**src/rtl/axil_bcast_wr_pkg.sv**
```systemverilog
// Shared AXI-lite constants: response codes, broadcaster state encoding, response merge helper.
package axil_bcast_wr_pkg;

  localparam int unsigned RESP_WIDTH = 2;

  typedef logic [RESP_WIDTH-1:0] resp_t;

  localparam resp_t RESP_OKAY   = 2'b00;
  localparam resp_t RESP_EXOKAY = 2'b01;
  localparam resp_t RESP_SLVERR = 2'b10;
  localparam resp_t RESP_DECERR = 2'b11;

  typedef enum logic [2:0] {
    ST_IDLE  = 3'b001,
    ST_ISSUE = 3'b010,
    ST_RESP  = 3'b100
  } state_t;

  // Severity order matches the numeric encoding, so the worse response is the larger code.
  function automatic resp_t resp_max(input resp_t a, input resp_t b);
    return (a > b) ? a : b;
  endfunction

endpackage

```
**src/rtl/axil_bcast_wr_if.sv**
```systemverilog
// AXI4-lite write channels for N ports, flattened per field; port i occupies slice i of each field.
interface axil_bcast_wr_if #(
  parameter int unsigned N          = 1,
  parameter int unsigned ADDR_WIDTH = 32,
  parameter int unsigned DATA_WIDTH = 32,
  parameter int unsigned STRB_WIDTH = DATA_WIDTH / 8
) ();

  logic [N*ADDR_WIDTH-1:0] awaddr;
  logic [N*3-1:0]          awprot;
  logic [N-1:0]            awvalid;
  logic [N-1:0]            awready;
  logic [N*DATA_WIDTH-1:0] wdata;
  logic [N*STRB_WIDTH-1:0] wstrb;
  logic [N-1:0]            wvalid;
  logic [N-1:0]            wready;
  logic [N*2-1:0]          bresp;
  logic [N-1:0]            bvalid;
  logic [N-1:0]            bready;

  modport master (
    output awaddr, awprot, awvalid, wdata, wstrb, wvalid, bready,
    input  awready, wready, bresp, bvalid
  );

  modport slave (
    input  awaddr, awprot, awvalid, wdata, wstrb, wvalid, bready,
    output awready, wready, bresp, bvalid
  );

endinterface

```
**src/rtl/axil_bcast_wr_lane.sv**
```systemverilog
// Per-master write tracker: drives AW/W valids and B ready for one lane and records its response.
module axil_bcast_wr_lane
  import axil_bcast_wr_pkg::*;
(
  input  logic  clk,
  input  logic  rst,
  input  logic  start,
  input  logic  sel,
  input  logic  awready,
  input  logic  wready,
  input  logic  bvalid,
  input  resp_t bresp,
  output logic  awvalid,
  output logic  wvalid,
  output logic  bready,
  output logic  done_c,
  output resp_t resp_c
);

  logic  aw_done;
  logic  w_done;
  logic  done;
  resp_t resp;

  logic aw_fin_c;
  logic w_fin_c;
  logic b_hs_c;

  assign aw_fin_c = aw_done | (awvalid & awready);
  assign w_fin_c  = w_done | (wvalid & wready);
  assign b_hs_c   = bready & bvalid;

  // Look-ahead views so the top can leave ISSUE on the same edge as the last B handshake.
  assign done_c = done | b_hs_c;
  assign resp_c = b_hs_c ? bresp : resp;

  always_ff @(posedge clk) begin
    if (rst) begin
      awvalid <= 1'b0;
      wvalid  <= 1'b0;
      bready  <= 1'b0;
      aw_done <= 1'b0;
      w_done  <= 1'b0;
      done    <= 1'b0;
      resp    <= RESP_OKAY;
    end else if (start) begin
      // An unselected lane is born complete so it never touches its master.
      awvalid <= sel;
      wvalid  <= sel;
      bready  <= 1'b0;
      aw_done <= ~sel;
      w_done  <= ~sel;
      done    <= ~sel;
      resp    <= RESP_OKAY;
    end else begin
      if (awvalid && awready) begin
        awvalid <= 1'b0;
        aw_done <= 1'b1;
      end
      if (wvalid && wready) begin
        wvalid <= 1'b0;
        w_done <= 1'b1;
      end
      if (b_hs_c) begin
        bready <= 1'b0;
        done   <= 1'b1;
        resp   <= bresp;
      end else if (aw_fin_c && w_fin_c && !done && !bready) begin
        bready <= 1'b1;
      end
    end
  end

endmodule

```
**src/rtl/axil_bcast_wr.sv**
```systemverilog
// AXI4-lite write broadcaster: one slave write is replayed to every enabled master lane and the
// worst of the lane responses is returned once all of them have answered.
module axil_bcast_wr
  import axil_bcast_wr_pkg::*;
#(
  parameter int unsigned M_COUNT    = 4,
  parameter int unsigned ADDR_WIDTH = 32,
  parameter int unsigned DATA_WIDTH = 32,
  parameter int unsigned STRB_WIDTH = DATA_WIDTH / 8
) (
  input  logic               clk,
  input  logic               rst,
  input  logic [M_COUNT-1:0] m_enable,
  axil_bcast_wr_if.slave     s_axil,
  axil_bcast_wr_if.master    m_axil,
  output logic               busy
);

  state_t                  state;
  logic                    aw_cap;
  logic                    w_cap;
  logic [ADDR_WIDTH-1:0]   addr_q;
  logic [2:0]              prot_q;
  logic [DATA_WIDTH-1:0]   data_q;
  logic [STRB_WIDTH-1:0]   strb_q;

  logic                    aw_hs_c;
  logic                    w_hs_c;
  logic                    aw_fin_c;
  logic                    w_fin_c;
  logic                    start_c;
  logic [ADDR_WIDTH-1:0]   cap_addr_c;
  logic [2:0]              cap_prot_c;
  logic [DATA_WIDTH-1:0]   cap_data_c;
  logic [STRB_WIDTH-1:0]   cap_strb_c;

  logic [M_COUNT-1:0]      lane_awvalid;
  logic [M_COUNT-1:0]      lane_wvalid;
  logic [M_COUNT-1:0]      lane_bready;
  logic [M_COUNT-1:0]      lane_done_c;
  resp_t                   lane_resp_c [M_COUNT];
  logic                    all_done_c;
  resp_t                   merged_c;

  assign aw_hs_c  = s_axil.awready[0] & s_axil.awvalid[0];
  assign w_hs_c   = s_axil.wready[0] & s_axil.wvalid[0];
  assign aw_fin_c = aw_cap | aw_hs_c;
  assign w_fin_c  = w_cap | w_hs_c;
  assign start_c  = (state == ST_IDLE) && aw_fin_c && w_fin_c;

  // A channel handshaking in the capture cycle bypasses its holding register.
  assign cap_addr_c = aw_hs_c ? s_axil.awaddr : addr_q;
  assign cap_prot_c = aw_hs_c ? s_axil.awprot : prot_q;
  assign cap_data_c = w_hs_c ? s_axil.wdata : data_q;
  assign cap_strb_c = w_hs_c ? s_axil.wstrb : strb_q;

  for (genvar i = 0; i < M_COUNT; i++) begin : g_lane
    axil_bcast_wr_lane u_lane (
      .clk     (clk),
      .rst     (rst),
      .start   (start_c),
      .sel     (m_enable[i]),
      .awready (m_axil.awready[i]),
      .wready  (m_axil.wready[i]),
      .bvalid  (m_axil.bvalid[i]),
      .bresp   (m_axil.bresp[2*i +: 2]),
      .awvalid (lane_awvalid[i]),
      .wvalid  (lane_wvalid[i]),
      .bready  (lane_bready[i]),
      .done_c  (lane_done_c[i]),
      .resp_c  (lane_resp_c[i])
    );
  end

  assign m_axil.awvalid = lane_awvalid;
  assign m_axil.wvalid  = lane_wvalid;
  assign m_axil.bready  = lane_bready;
  assign all_done_c     = &lane_done_c;

  always_comb begin
    merged_c = RESP_OKAY;
    for (int unsigned i = 0; i < M_COUNT; i++) begin
      merged_c = resp_max(merged_c, lane_resp_c[i]);
    end
  end

  // Transaction sequencer and all slave-side / broadcast payload registers.
  always_ff @(posedge clk) begin
    if (rst) begin
      state          <= ST_IDLE;
      aw_cap         <= 1'b0;
      w_cap          <= 1'b0;
      addr_q         <= '0;
      prot_q         <= '0;
      data_q         <= '0;
      strb_q         <= '0;
      s_axil.awready <= 1'b0;
      s_axil.wready  <= 1'b0;
      s_axil.bvalid  <= 1'b0;
      s_axil.bresp   <= RESP_OKAY;
      m_axil.awaddr  <= '0;
      m_axil.awprot  <= '0;
      m_axil.wdata   <= '0;
      m_axil.wstrb   <= '0;
      busy           <= 1'b0;
    end else begin
      case (state)
        ST_IDLE: begin
          if (aw_hs_c) begin
            addr_q <= s_axil.awaddr;
            prot_q <= s_axil.awprot;
          end
          if (w_hs_c) begin
            data_q <= s_axil.wdata;
            strb_q <= s_axil.wstrb;
          end
          if (start_c) begin
            aw_cap         <= 1'b0;
            w_cap          <= 1'b0;
            s_axil.awready <= 1'b0;
            s_axil.wready  <= 1'b0;
            busy           <= 1'b1;
            if (m_enable == '0) begin
              state         <= ST_RESP;
              s_axil.bvalid <= 1'b1;
              s_axil.bresp  <= RESP_DECERR;
            end else begin
              state         <= ST_ISSUE;
              m_axil.awaddr <= {M_COUNT{cap_addr_c}};
              m_axil.awprot <= {M_COUNT{cap_prot_c}};
              m_axil.wdata  <= {M_COUNT{cap_data_c}};
              m_axil.wstrb  <= {M_COUNT{cap_strb_c}};
            end
          end else begin
            aw_cap         <= aw_fin_c;
            w_cap          <= w_fin_c;
            s_axil.awready <= ~aw_fin_c;
            s_axil.wready  <= ~w_fin_c;
          end
        end
        ST_ISSUE: begin
          if (all_done_c) begin
            state         <= ST_RESP;
            s_axil.bvalid <= 1'b1;
            s_axil.bresp  <= merged_c;
          end
        end
        ST_RESP: begin
          if (s_axil.bready[0]) begin
            state          <= ST_IDLE;
            s_axil.bvalid  <= 1'b0;
            s_axil.awready <= 1'b1;
            s_axil.wready  <= 1'b1;
            busy           <= 1'b0;
          end
        end
        default: begin
          state <= ST_IDLE;
        end
      endcase
    end
  end

endmodule

```
**src/flat_wrapper.sv**
```systemverilog
// flat-port wrapper written by rule: the top's interface ports become plain ports
module axil_bcast_wr_flat import axil_bcast_wr_pkg::*;
#(
  parameter int unsigned M_COUNT    = 4,
  parameter int unsigned ADDR_WIDTH = 32,
  parameter int unsigned DATA_WIDTH = 32,
  parameter int unsigned STRB_WIDTH = DATA_WIDTH / 8
)
  (clk, rst, m_enable, busy, s_axil_awaddr, s_axil_awprot, s_axil_awvalid, s_axil_wdata, s_axil_wstrb, s_axil_wvalid, s_axil_bready, s_axil_awready, s_axil_wready, s_axil_bresp, s_axil_bvalid, m_axil_awaddr, m_axil_awprot, m_axil_awvalid, m_axil_wdata, m_axil_wstrb, m_axil_wvalid, m_axil_bready, m_axil_awready, m_axil_wready, m_axil_bresp, m_axil_bvalid);
  axil_bcast_wr_if #(.N(1), .ADDR_WIDTH(ADDR_WIDTH), .DATA_WIDTH(DATA_WIDTH), .STRB_WIDTH(STRB_WIDTH)) s_axil_i ();
  axil_bcast_wr_if #(.N((4)), .ADDR_WIDTH(ADDR_WIDTH), .DATA_WIDTH(DATA_WIDTH), .STRB_WIDTH(STRB_WIDTH)) m_axil_i ();
  input  logic clk;
  input  logic rst;
  input  logic [M_COUNT-1:0] m_enable;
  output logic busy;
  input wire logic [$bits(s_axil_i.awaddr)-1:0] s_axil_awaddr;
  input wire logic [$bits(s_axil_i.awprot)-1:0] s_axil_awprot;
  input wire logic [$bits(s_axil_i.awvalid)-1:0] s_axil_awvalid;
  input wire logic [$bits(s_axil_i.wdata)-1:0] s_axil_wdata;
  input wire logic [$bits(s_axil_i.wstrb)-1:0] s_axil_wstrb;
  input wire logic [$bits(s_axil_i.wvalid)-1:0] s_axil_wvalid;
  input wire logic [$bits(s_axil_i.bready)-1:0] s_axil_bready;
  output wire logic [$bits(s_axil_i.awready)-1:0] s_axil_awready;
  output wire logic [$bits(s_axil_i.wready)-1:0] s_axil_wready;
  output wire logic [$bits(s_axil_i.bresp)-1:0] s_axil_bresp;
  output wire logic [$bits(s_axil_i.bvalid)-1:0] s_axil_bvalid;
  output wire logic [$bits(m_axil_i.awaddr)-1:0] m_axil_awaddr;
  output wire logic [$bits(m_axil_i.awprot)-1:0] m_axil_awprot;
  output wire logic [$bits(m_axil_i.awvalid)-1:0] m_axil_awvalid;
  output wire logic [$bits(m_axil_i.wdata)-1:0] m_axil_wdata;
  output wire logic [$bits(m_axil_i.wstrb)-1:0] m_axil_wstrb;
  output wire logic [$bits(m_axil_i.wvalid)-1:0] m_axil_wvalid;
  output wire logic [$bits(m_axil_i.bready)-1:0] m_axil_bready;
  input wire logic [$bits(m_axil_i.awready)-1:0] m_axil_awready;
  input wire logic [$bits(m_axil_i.wready)-1:0] m_axil_wready;
  input wire logic [$bits(m_axil_i.bresp)-1:0] m_axil_bresp;
  input wire logic [$bits(m_axil_i.bvalid)-1:0] m_axil_bvalid;
  assign s_axil_i.awaddr = s_axil_awaddr;
  assign s_axil_i.awprot = s_axil_awprot;
  assign s_axil_i.awvalid = s_axil_awvalid;
  assign s_axil_i.wdata = s_axil_wdata;
  assign s_axil_i.wstrb = s_axil_wstrb;
  assign s_axil_i.wvalid = s_axil_wvalid;
  assign s_axil_i.bready = s_axil_bready;
  assign s_axil_awready = s_axil_i.awready;
  assign s_axil_wready = s_axil_i.wready;
  assign s_axil_bresp = s_axil_i.bresp;
  assign s_axil_bvalid = s_axil_i.bvalid;
  assign m_axil_awaddr = m_axil_i.awaddr;
  assign m_axil_awprot = m_axil_i.awprot;
  assign m_axil_awvalid = m_axil_i.awvalid;
  assign m_axil_wdata = m_axil_i.wdata;
  assign m_axil_wstrb = m_axil_i.wstrb;
  assign m_axil_wvalid = m_axil_i.wvalid;
  assign m_axil_bready = m_axil_i.bready;
  assign m_axil_i.awready = m_axil_awready;
  assign m_axil_i.wready = m_axil_wready;
  assign m_axil_i.bresp = m_axil_bresp;
  assign m_axil_i.bvalid = m_axil_bvalid;
  axil_bcast_wr #(.M_COUNT(M_COUNT), .ADDR_WIDTH(ADDR_WIDTH), .DATA_WIDTH(DATA_WIDTH), .STRB_WIDTH(STRB_WIDTH)) u_core (.clk(clk), .rst(rst), .m_enable(m_enable), .s_axil(s_axil_i), .m_axil(m_axil_i), .busy(busy));
endmodule
```
**config.mk**
```make
export PLATFORM = ihp-sg13g2
export DESIGN_NAME = axil_bcast_wr_flat
export DESIGN_NICKNAME = d
export VERILOG_FILES = /design/src/rtl/axil_bcast_wr_pkg.sv /design/src/rtl/axil_bcast_wr_if.sv /design/src/rtl/axil_bcast_wr_lane.sv /design/src/rtl/axil_bcast_wr.sv /design/src/flat_wrapper.sv
export SDC_FILE = /design/constraint.sdc
export NUM_CORES = 1
export LEC_CHECK = 0
export BUFFER_PORTS_ARGS = -buffer_cell sg13g2_buf_1
export CORE_MARGIN = 20
export CORE_UTILIZATION = 55
export CTS_CLUSTER_DIAMETER = 200
export DETAILED_ROUTE_END_ITERATION = 6
export GPL_TIMING_DRIVEN = 1
export PLACE_DENSITY = 0.88
export SLEW_MARGIN = 15
export SYNTH_ARGS = -nofsm -noshare
export SYNTH_HDL_FRONTEND = slang
export SYNTH_SLANG_ARGS = --single-unit
```
**constraint.sdc**
```tcl
create_clock -name clk -period 1.8 [get_ports clk]
set_clock_uncertainty 0.05 [all_clocks]
set_input_delay 0.09 -clock clk [delete_from_list [all_inputs] [get_ports clk]]
set_output_delay 0.09 -clock clk [all_outputs]
set_load 0.03 [all_outputs]
```
==> run summary, run 1 <==
CTS tree - built
First-pass DRT Iterations - 5
Top cells by area, synth - dfrbpq_1 52%, buf_1 10%, mux2_1 8.2%, nand2_1 6.5%, nor2_1 6.3%
Seq/Total Area, Yosys - 51.8%
Remaining DRCs - 0
Critical path launch point type - flop
Max Slew Vio Count - 0
Worst min path class - primary input to flop
DIE WIDTH - 218 µm
Synth-to-Final Area Change - 34.0%
Max Buffers Root-to-Sink - 3
Pleak - 644 nW
Final GP Congestion - 0.617
Final setup fails - 0
Clk slew on worst S/H paths - 30 ps
Tapcell count - 0
Final hold vios - 0
DR vias/cell - 5.49
Crit share post-route - 90.4%
Required time of the critical path - 2000 ps
Mapped Area - 0.0175 mm²
Setup CP Type - flop to flop
Htree depth - 5
Unrepaired setup endpoints after global routing - false
DR vias - 9257
Post-layout nets - 1781
FF-to-FF setup slack - 170 ps
Max Clk Rate - 0.615 GHz
Grt ovf - 0
Global-route wire length before repair - 70800 µm
Starting density of the core - 56.5%
Max Cap Viol - 0
IO Count - 402
Wire per inst - 28.2 µm
WP data arrival - 1830 ps
Setup TNS - 0 ps
DR iter-0 viols - 552
Initial antenna violation count - 0
Share of cells above drive strength 1 - 3.91%
Max-fanout violation count - 1
Mean Syn Cell Area - 15.5 µm²
Post-synth cell types - 30
Inst Count DP - 1525
GRT Util Overall - 13.0%
Final HPWL DP - 34500 µm
DR WL Metal3 - 17800 µm
Largest net degree at the start of global routing - 17
Vias in the first global route - 9147
Clk Latency, worst-skew pair - 370 ps
Sink Count - 185
Core box area - 0.0310 mm²
Worst-Margin Slew - 297 ps
Max FO, Critical Path - 7
Cells after synthesis - 1128
Violated checks - max-fanout violations
Die area - 0.0477 mm²
Post-synth top area share - 51.8%
Port Buffer Count - 401
Routed length on Metal2 - 27200 µm
Metal4 wire length - 2540 µm
Leading area contributor after synthesis - dfrbpq_1
Most common cell after layout, fill and taps aside - buf_1
CP endpoint kind - flop
Status - finished with violations
Chip Height - 218 µm
Max transition margin - 88.2%
Antenna Nets Post-Route - 0
Num rows - 46
Synthesis Warnings - 1
Antenna diodes - 0
CTS Buf Count - 49
Non-Filler Instances - 1686
Leading cell types in the layout, fill and taps excluded - 492 x buf_1, 185 x dfrbpq_1, 185 x tiehi
Root buf cell - buf_8
Worst IR Drop VDD - 12.6 mV
Minimum clock period - 1630 ps
Yosys reg bits - 185
Final wirelength - 47500 µm
PwrDens - 505 mW/mm²
state kept, by name, indices dropped and copies added (netlist names), 8 cells and up:
name	count
u_core.m_axil.awaddr	32
u_core.data_q	32
u_core.g_lane.u_lane.resp	8
u_core.addr_q	32
u_core.m_axil.wdata	32
repair_timing:
item,in CTS,in global routing
setup buffers,0,2
hold endpoints to repair,172,0
hold buffers,103,0
resized for setup,0,1
setup endpoints to repair,0,5
through the flow:
stage	setup WS [ps]	utilization (%)	instance area (µm²)	hold slack, ps	power, mW
floorplan	581	-	18800	127	7.30
global placement	299	65.3	20200	217	7.64
detailed placement	167	65.3	20200	223	7.70
CTS	130	75.7	23400	3.06	11.8
global route	32.5	75.7	23400	20.5	12.2
finish	173	75.7	23400	22.2	11.8
per-layer routing:
metal	part of all wire [%]	GRT usage, %	vias up
Metal2	57	37.1	4317
Metal5	0	0	-
Metal4	5.3	0.600	0
Metal3	37	16.6	389
Metal1	-	-	4551
path summary, 6_finish.rpt:
check,from,to,cells after the start
worst min register to register,u_core.addr_q[1],u_core.addr_q[1],2
worst min-delay path,m_axil_bresp[1],u_core.g_lane[0].u_lane.resp[1],3
worst max-delay path,u_core.s_axil.wready,u_core.g_lane[2].u_lane.wvalid,8
worst max register to register,u_core.s_axil.wready,u_core.g_lane[2].u_lane.wvalid,8
Yosys cell counts, drive strengths merged:
| cell | n |
|---|---|
| and2 | 8 |
| a21o | 2 |
| buf | 287 |
| inv | 16 |
| nor3 | 75 |
| tiehi | 1 |
| and3 | 1 |
| nand2 | 160 |
| dfrbpq | 185 |
| nand2b | 7 |
| nor2b | 1 |
| nor2 | 154 |
| or3 | 1 |
| nor4 | 6 |
| nand3 | 3 |
| a21oi | 113 |
| a22oi | 2 |
| or2 | 4 |
| nand4 | 3 |
| nand3b | 10 |
| a221oi | 3 |
| mux2 | 79 |
| o21ai | 7 |
cell type report:
class	instances	area, µm²
flip-flops and latches	185	9060
fillers	1266	7520
multi-input cells	639	6060
repair buffers	605	5350
clock buffers	49	1500
tie cells	185	1340
inverters	16	87.1
clock inverters	7	38.1
worst max-delay path: stages (launching register included):
cell	delay [ps]
dfrbpq_1	200
nand2_2	90
a22oi_1	200
nand2_2	120
buf_1	130
buf_1	160
nand3b_1	90
a21oi_1	80
dlygate4sd3_1	400
power breakdown:
part	internal, mW	total (mW)	switching (mW)
logic	0.601	1.77	1.17
registers	5.93	6.08	0.149
clock network	2.65	4.00	1.35
cell families after synthesis:
family | after synthesis | share of synthesized area (%)
AND/OR/NAND/NOR | 433 | 19.7
buffers and inverters | 303 | 13.5
flip-flops | 185 | 51.8
other | 1 | 0.0415
AO/OA/AOI/OAI | 127 | 6.74
multiplexers | 79 | 8.19
Note: power is estimated with default switching activity, not from simulation.
==> run 2, diff against run 1 <==
- CORE_ASPECT_RATIO: default -> 1.4
- CORE_UTILIZATION: 55 -> 47
- PLACE_DENSITY: 0.88 -> 0.77
- clock period: 1.8 -> 1.75 ns (I/O delays scaled with it)
==> run 2 against run 1 <==
The run still ends with max-fanout violations unresolved. Final cell count is 0.12% lower. Utilization decreased by 11 points. Combinational power about the same. Non-clock buffer count fell by 2. Sequential power is 2% higher. Die area increased by 14%. First-iteration DRC count down 25%. Fmax fell by 0.42%. Count of clock-buffer cells in the layout did not move. Total power is 1.8% higher. Critical endpoint unchanged.
==> run summary, run 2 (synthesis results as in run 1) <==
Required time of the critical path - 1950 ps (-50 ps)
Crit share post-route - 93.4% (+3.0 points)
FF-to-FF End - u_core.g_lane[2].u_lane.wvalid
Final HPWL DP - 33100 µm (-3.9%)
Die area - 0.0545 mm² (+14%)
Max Slew Vio Count - 0 (unchanged)
Chip Height - 268 µm (+23%)
Worst min path class - primary input to flop
Worst IR Drop VDD - 9.23 mV (-27%)
Tapcell count - 0 (unchanged)
DR vias - 8582 (-7.3%)
Max Clk Rate - 0.612 GHz (-0.42%)
Final setup fails - 0 (unchanged)
Root buf cell - buf_8
Starting density of the core - 48.2% (-8.3 points)
Max Buffers Root-to-Sink - 3 (unchanged)
Share of cells above drive strength 1 - 3.98% (+0.064 points)
Util after Layout - 64.6% (-11 points)
Most common cell after layout, fill and taps aside - buf_1
Wire per inst - 25.4 µm (-9.8%)
Setup TNS - 0 ps (unchanged)
DR iter-0 viols - 413 (-25%)
Leading cell types in the layout, fill and taps excluded - 492 x buf_1, 185 x dfrbpq_1, 185 x tiehi
Grt ovf - 0 (unchanged)
CP endpoint kind - flop
PwrDens - 515 mW/mm² (+1.9%)
Critical path launch point type - flop
Remaining DRCs - 0 (unchanged)
FF-to-FF setup slack - 120 ps (-60 ps)
Routed length on Metal2 - 23900 µm (-12%)
Minimum clock period - 1630 ps (+6.93 ps)
Core box area - 0.0363 mm² (+17%)
Violated checks - max-fanout violations
First-pass DRT Iterations - 4 (-1)
Vias in the first global route - 8786 (-3.9%)
Clk Latency, worst-skew pair - 370 ps (about the same)
Largest net degree at the start of global routing - 17 (unchanged)
Post-layout nets - 1779 (-0.11%)
Unrepaired setup endpoints after global routing - false
Initial antenna violation count - 0 (unchanged)
Fill count - 1794 (+42%)
CP endpoint - u_core.g_lane[2].u_lane.wvalid
Final hold slack - 56.6 ps (+34.4 ps)
Final wirelength - 42800 µm (-9.9%)
Port Buffer Count - 401 (unchanged)
Final hold vios - 0 (unchanged)
Max-fanout violation count - 1 (unchanged)
R2R Path Start - u_core.s_axil.awready
Max FO, Critical Path - 6 (-1)
Non-Filler Instances - 1684 (-0.12%)
WP data arrival - 1830 ps (about the same)
Status - finished with violations
CTS Buf Count - 49 (unchanged)
Worst R2R Path Depth - 8 (unchanged)
DIE WIDTH - 203 µm (-7.0%)
Worst setup startpoint - u_core.s_axil.awready
IO Count - 402 (unchanged)
Clk slew on worst S/H paths - 30 ps (about the same)
DR WL Metal3 - 17900 µm (+0.75%)
Final GP Congestion - 0.602 (-2.5%)
Antenna diodes - 0 (unchanged)
Synth-to-Final Area Change - 33.9% (about the same)
Setup CP Type - flop to flop
Global-route wire length before repair - 64600 µm (-8.8%)
GRT Util Overall - 10.2% (-2.7 points)
CTS tree - built
Worst-Margin Slew - 383 ps (+86.2 ps)
Pleak - 959 nW (+49%)
DR vias/cell - 5.10 (-7.2%)
Max Cap Viol - 0 (unchanged)
Max transition margin - 84.7% (-3.4 points)
Num rows - 59 (+28%)
Hold Startpoint - s_axil_wvalid
Setup WS post-layout - 116 ps (-56.9 ps)
Metal4 wire length - 978 µm (-61%)
Sink Count - 185 (unchanged)
Antenna Nets Post-Route - 0 (unchanged)
Htree depth - 5 (unchanged)
Place WS - 250 ps (+83.0 ps)
Inst Count DP - 1526 (+0.066%)
## run 2: worst max-delay path: stages (launching register included)
cell and delay (ps):
dfrbpq_1 210, nand2_2 120, a22oi_1 110, buf_2 120, and2_1 120, buf_1 150
nand2_1 140, a21oi_1 100, dlygate4sd3_1 390
## run 2: final cells by class
class / count / area [µm²] / share of cell area, %
clock buffer: 49 / 1500 / 6.42
clock inverter: 7 / 38.1 / 0.163
timing repair buffer: 603 / 5340 / 22.8
inverter: 16 / 87.1 / 0.372
sequential: 185 / 9060 / 38.7
tie: 185 / 1340 / 5.73
multi-input combinational: 639 / 6060 / 25.9
## run 2: worst min path at each step
stage,end,slack [ps],cells after the start
detailed placement,u_core.addr_q[3],220,3
CTS,u_core.w_cap,50,5
global route,u_core.m_axil.awaddr[99],50,5
global placement,u_core.addr_q[8],220,3
finish,u_core.w_cap,60,5
floorplan,u_core.busy,120,1
## run 2: metal layers
metal / GRT usage [%] / up-vias / part of all wire [%]
Metal1: - / 4544 / -
Metal4: 0.137 / 0 / 2.3
Metal3: 15.1 / 158 / 42
Metal2: 27.0 / 3880 / 56
Metal5: 0 / - / 0
## run 2: timing repair
action / 4_1_cts / 5_1_grt
endpoints found under the setup margin: 0 / 3
hold endpoints to repair: 173 / 0
setup buffers: 0 / 2
hold buffers: 100 / 0
gates resized for setup: 0 / 0
## run 2: through the flow
stage                     area, µm²  total power [mW]
after detailed placement      20200              7.91
after global routing          23400              12.5
after CTS                     23400              12.1
after global placement        20200              7.88
after floorplan               18800              7.51
final                         23400              12.1
## run 2: power breakdown
group / internal [mW] / switching [mW] / total (mW)
clock: 2.72 / 1.33 / 4.05
combinational: 0.624 / 1.15 / 1.78
sequential: 6.10 / 0.136 / 6.23
total: 9.44 / 2.62 / 12.1
==> run 3, diff against run 2 <==
- PLACE_DENSITY: 0.77 -> 0.76
- SYNTH_HIERARCHICAL: default -> 1
==> run 3 against run 2 <==
Synthesized area grew 6.1%. Clock power is essentially flat. The flow still finishes with violations (max-fanout violations). Final cell count grew 0.42%. Synthesized cell count shrank 0.18%. Sequential power is essentially flat. Worst hold slack gained 3.1 ps. Combinational power grew 8%. Largest cell class unchanged. Sequential share of layout area shrank 1.5 points. Global-route usage shrank 0.41 points. Total power grew 1.5%. Final area grew 4.1%. Critical path depth shrank 1.
==> run summary, run 3 <==
Post-synth cell types - 32 (+6.7%)
Antenna Nets Post-Route - 0 (unchanged)
Util after Layout - 63.2% (-1.4 points)
DR vias/cell - 4.99 (-2.1%)
Multi-input logic area - 0.00695 mm² (+15%)
Post-synth top area share - 48.8% (-3.0 points)
First-pass DRT Iterations - 5 (+1)
Final HPWL DP - 33600 µm (+1.4%)
Seq/Total Area, Yosys - 48.8% (-3.0 points)
Starting density of the core - 48.1% (-0.16 points)
Grt ovf - 0 (unchanged)
Share of cells above drive strength 1 - 13.4% (+9.4 points)
Global-route wire length before repair - 64600 µm (about the same)
CP endpoint kind - flop
Most frequent cell after synthesis - buf_1
Htree depth - 5 (unchanged)
Most instantiated cells after synthesis - 236 x buf_1, 185 x dfrbpq_1, 148 x nand2_1, 99 x a21oi_1, 97 x nor2_1
Setup WS post-layout - 114 ps (-1.80 ps)
Main synth FF type - dfrbpq_1
Clk slew on worst S/H paths - 30 ps (about the same)
Max FO, Critical Path - 8 (+2)
Hold path endpoint - u_core/w_cap
Setup TNS - 0 ps (unchanged)
Status - finished with violations
Synth-to-Final Area Change - 31.4%
Mean Syn Cell Area - 16.5 µm² (+6.3%)
Mapped Area - 0.0186 mm² (+6.1%)
Violated checks - max-fanout violations
Minimum clock period - 1640 ps (+1.80 ps)
Fill count - 1899 (+5.9%)
Chip Height - 275 µm (+2.6%)
Unrepaired setup endpoints after global routing - false
Setup CP Type - flop to flop
Vias in the first global route - 8871 (+0.97%)
DIE WIDTH - 208 µm (+2.4%)
Critical path launch point type - flop
Crit share post-route - 93.5% (+0.10 points)
Worst-Margin Slew - 292 ps (-90.7 ps)
Leading area contributor after synthesis - dfrbpq_1
Post-layout nets - 1786 (+0.39%)
Final setup fails - 0 (unchanged)
Sink Count - 185 (unchanged)
Worst min path class - primary input to flop
CTS tree - built
Finished Cell Area - 0.0244 mm² (+4.1%)
Yosys reg bits - 185 (unchanged)
Clk Latency, worst-skew pair - 370 ps (about the same)
Port Buffer Count - 401 (unchanged)
Antenna diodes - 0 (unchanged)
Worst IR Drop VDD - 7.21 mV (-22%)
Max-fanout violation count - 1 (unchanged)
Max Clk Rate - 0.611 GHz (-0.11%)
GRT Util Overall - 9.83% (-0.41 points)
Synthesis Warnings - 8 (+7)
DR vias - 8438 (-1.7%)
Most common cell after layout, fill and taps aside - buf_1
R2R Path Start - u_core/s_axil.wready
Total power - 12.2 mW (+1.5%)
Pleak - 1060 nW (+11%)
WP data arrival - 1840 ps (about the same)
Final wirelength - 43200 µm (+0.89%)
FF-to-FF setup slack - 110 ps (about the same)
CTS Buf Count - 49 (unchanged)
DR iter-0 viols - 427 (+3.4%)
PwrDens - 502 mW/mm² (-2.5%)
Cells after synthesis - 1126 (-0.18%)
Place WS - 216 ps (-34.3 ps)
Wire per inst - 25.5 µm (+0.47%)
Max transition margin - 88.3% (+3.6 points)
Hold Startpoint - s_axil_awvalid
Remaining DRCs - 0 (unchanged)
IO Count - 402 (unchanged)
Worst R2R Path Depth - 7 (-1)
Tapcell count - 0 (unchanged)
Max Buffers Root-to-Sink - 3 (unchanged)
Die area - 0.0572 mm² (+5.0%)
FF-to-FF End - u_core/g_lane[0].u_lane/aw_done
Num rows - 61 (+3.4%)
FF/Latch Area - 0.00906 mm² (unchanged)
Max Cap Viol - 0 (unchanged)
Final hold vios - 0 (unchanged)
Core box area - 0.0386 mm² (+6.4%)
Placed cell areas - 0.0212 mm² (+4.8%)
Leading cell types in the layout, fill and taps excluded - 478 x buf_1, 185 x dfrbpq_1, 185 x tiehi
Initial antenna violation count - 0 (unchanged)
Final GP Congestion - 0.576 (-4.3%)
Max Slew Vio Count - 0 (unchanged)
Hold Path Depth - 5 (unchanged)
Top cells by area, synth - dfrbpq_1 49%, buf_1 9.2%, mux2_1 7.7%, nor3_2 6.2%, nand2_1 5.8%
Required time of the critical path - 1950 ps (about the same)
Root buf cell - buf_8
Largest net degree at the start of global routing - 17 (unchanged)
-- run 3: layout make-up --
| type | count | area share [%] |
|---|---|---|
| Timing Repair Buffer | 601 | 22.2 |
| Clock inverter | 7 | 0.156 |
| Multi-Input combinational cell | 648 | 28.5 |
| Tie cell | 185 | 5.50 |
| Sequential cell | 185 | 37.1 |
| Inverter | 16 | 0.357 |
| Clock buffer | 49 | 6.16 |
-- run 3: where the power goes --
part	internal, mW	switching, mW
Clock	2.72	1.35
Sequential	6.10	0.151
Combinational	0.698	1.22
-- run 3: per-stage QoR --
stage / hold slack [ps] / instances
2_1_floorplan: 93.4 / 1306
6_report: 59.7 / 1691
4_1_cts: 25.5 / 1691
3_5_place_dp: 220 / 1534
3_3_place_gp: 215 / 1534
5_1_grt: 48.9 / 1691
-- run 3: cells by family after synthesis --
| family | synth area share [%] |
|---|---|
| flops | 48.8 |
| buf+inv | 13.6 |
| mux | 7.72 |
| simple gates | 22.8 |
| compound gates | 6.97 |
| other cells | 0.195 |
-- run 3: routing by layer --
metal | routed length (µm) | vias to the layer above | GRT usage [%]
Metal3 | 18000 | 120 | 14.1
Metal5 | 0 | - | 0
Metal1 | - | 4565 | -
Metal2 | 24100 | 3753 | 26.0
Metal4 | 1010 | 0 | 0.349
-- run 3: critical path, cell delays in order, from the launching register on --
cell and delay [ps]:
dfrbpq_1 210, a21o_1 140, and4_1 220, buf_2 160, buf_1 150, a21o_1 160, a21oi_1 40, dlygate4sd3_1 380
-- run 3: worst max path at each step --
| stage | startpoint | end | cells after the start |
|---|---|---|---|
| final | u_core/s_axil.wready | u_core/g_lane[0].u_lane/aw_done | 7 |
| after global routing | u_core/s_axil.wready | u_core/g_lane[1].u_lane/aw_done | 7 |
| after CTS | u_core/s_axil.wready | u_core/g_lane[1].u_lane/aw_done | 7 |
| after detailed placement | u_core/g_lane[3].u_lane/bready | u_core/s_axil.bresp[0] | 7 |
| after global placement | u_core/g_lane[3].u_lane/bready | u_core/s_axil.bresp[0] | 7 |
| after floorplan | u_core/s_axil.wready | u_core/m_axil.awaddr[100] | 8 |
-- run 3: repair_timing --
item,in CTS,in global routing
hold endpoints to repair,170,0
setup buffers,0,0
endpoints found under the setup margin,0,2
hold buffers,101,0
resized for setup,0,1
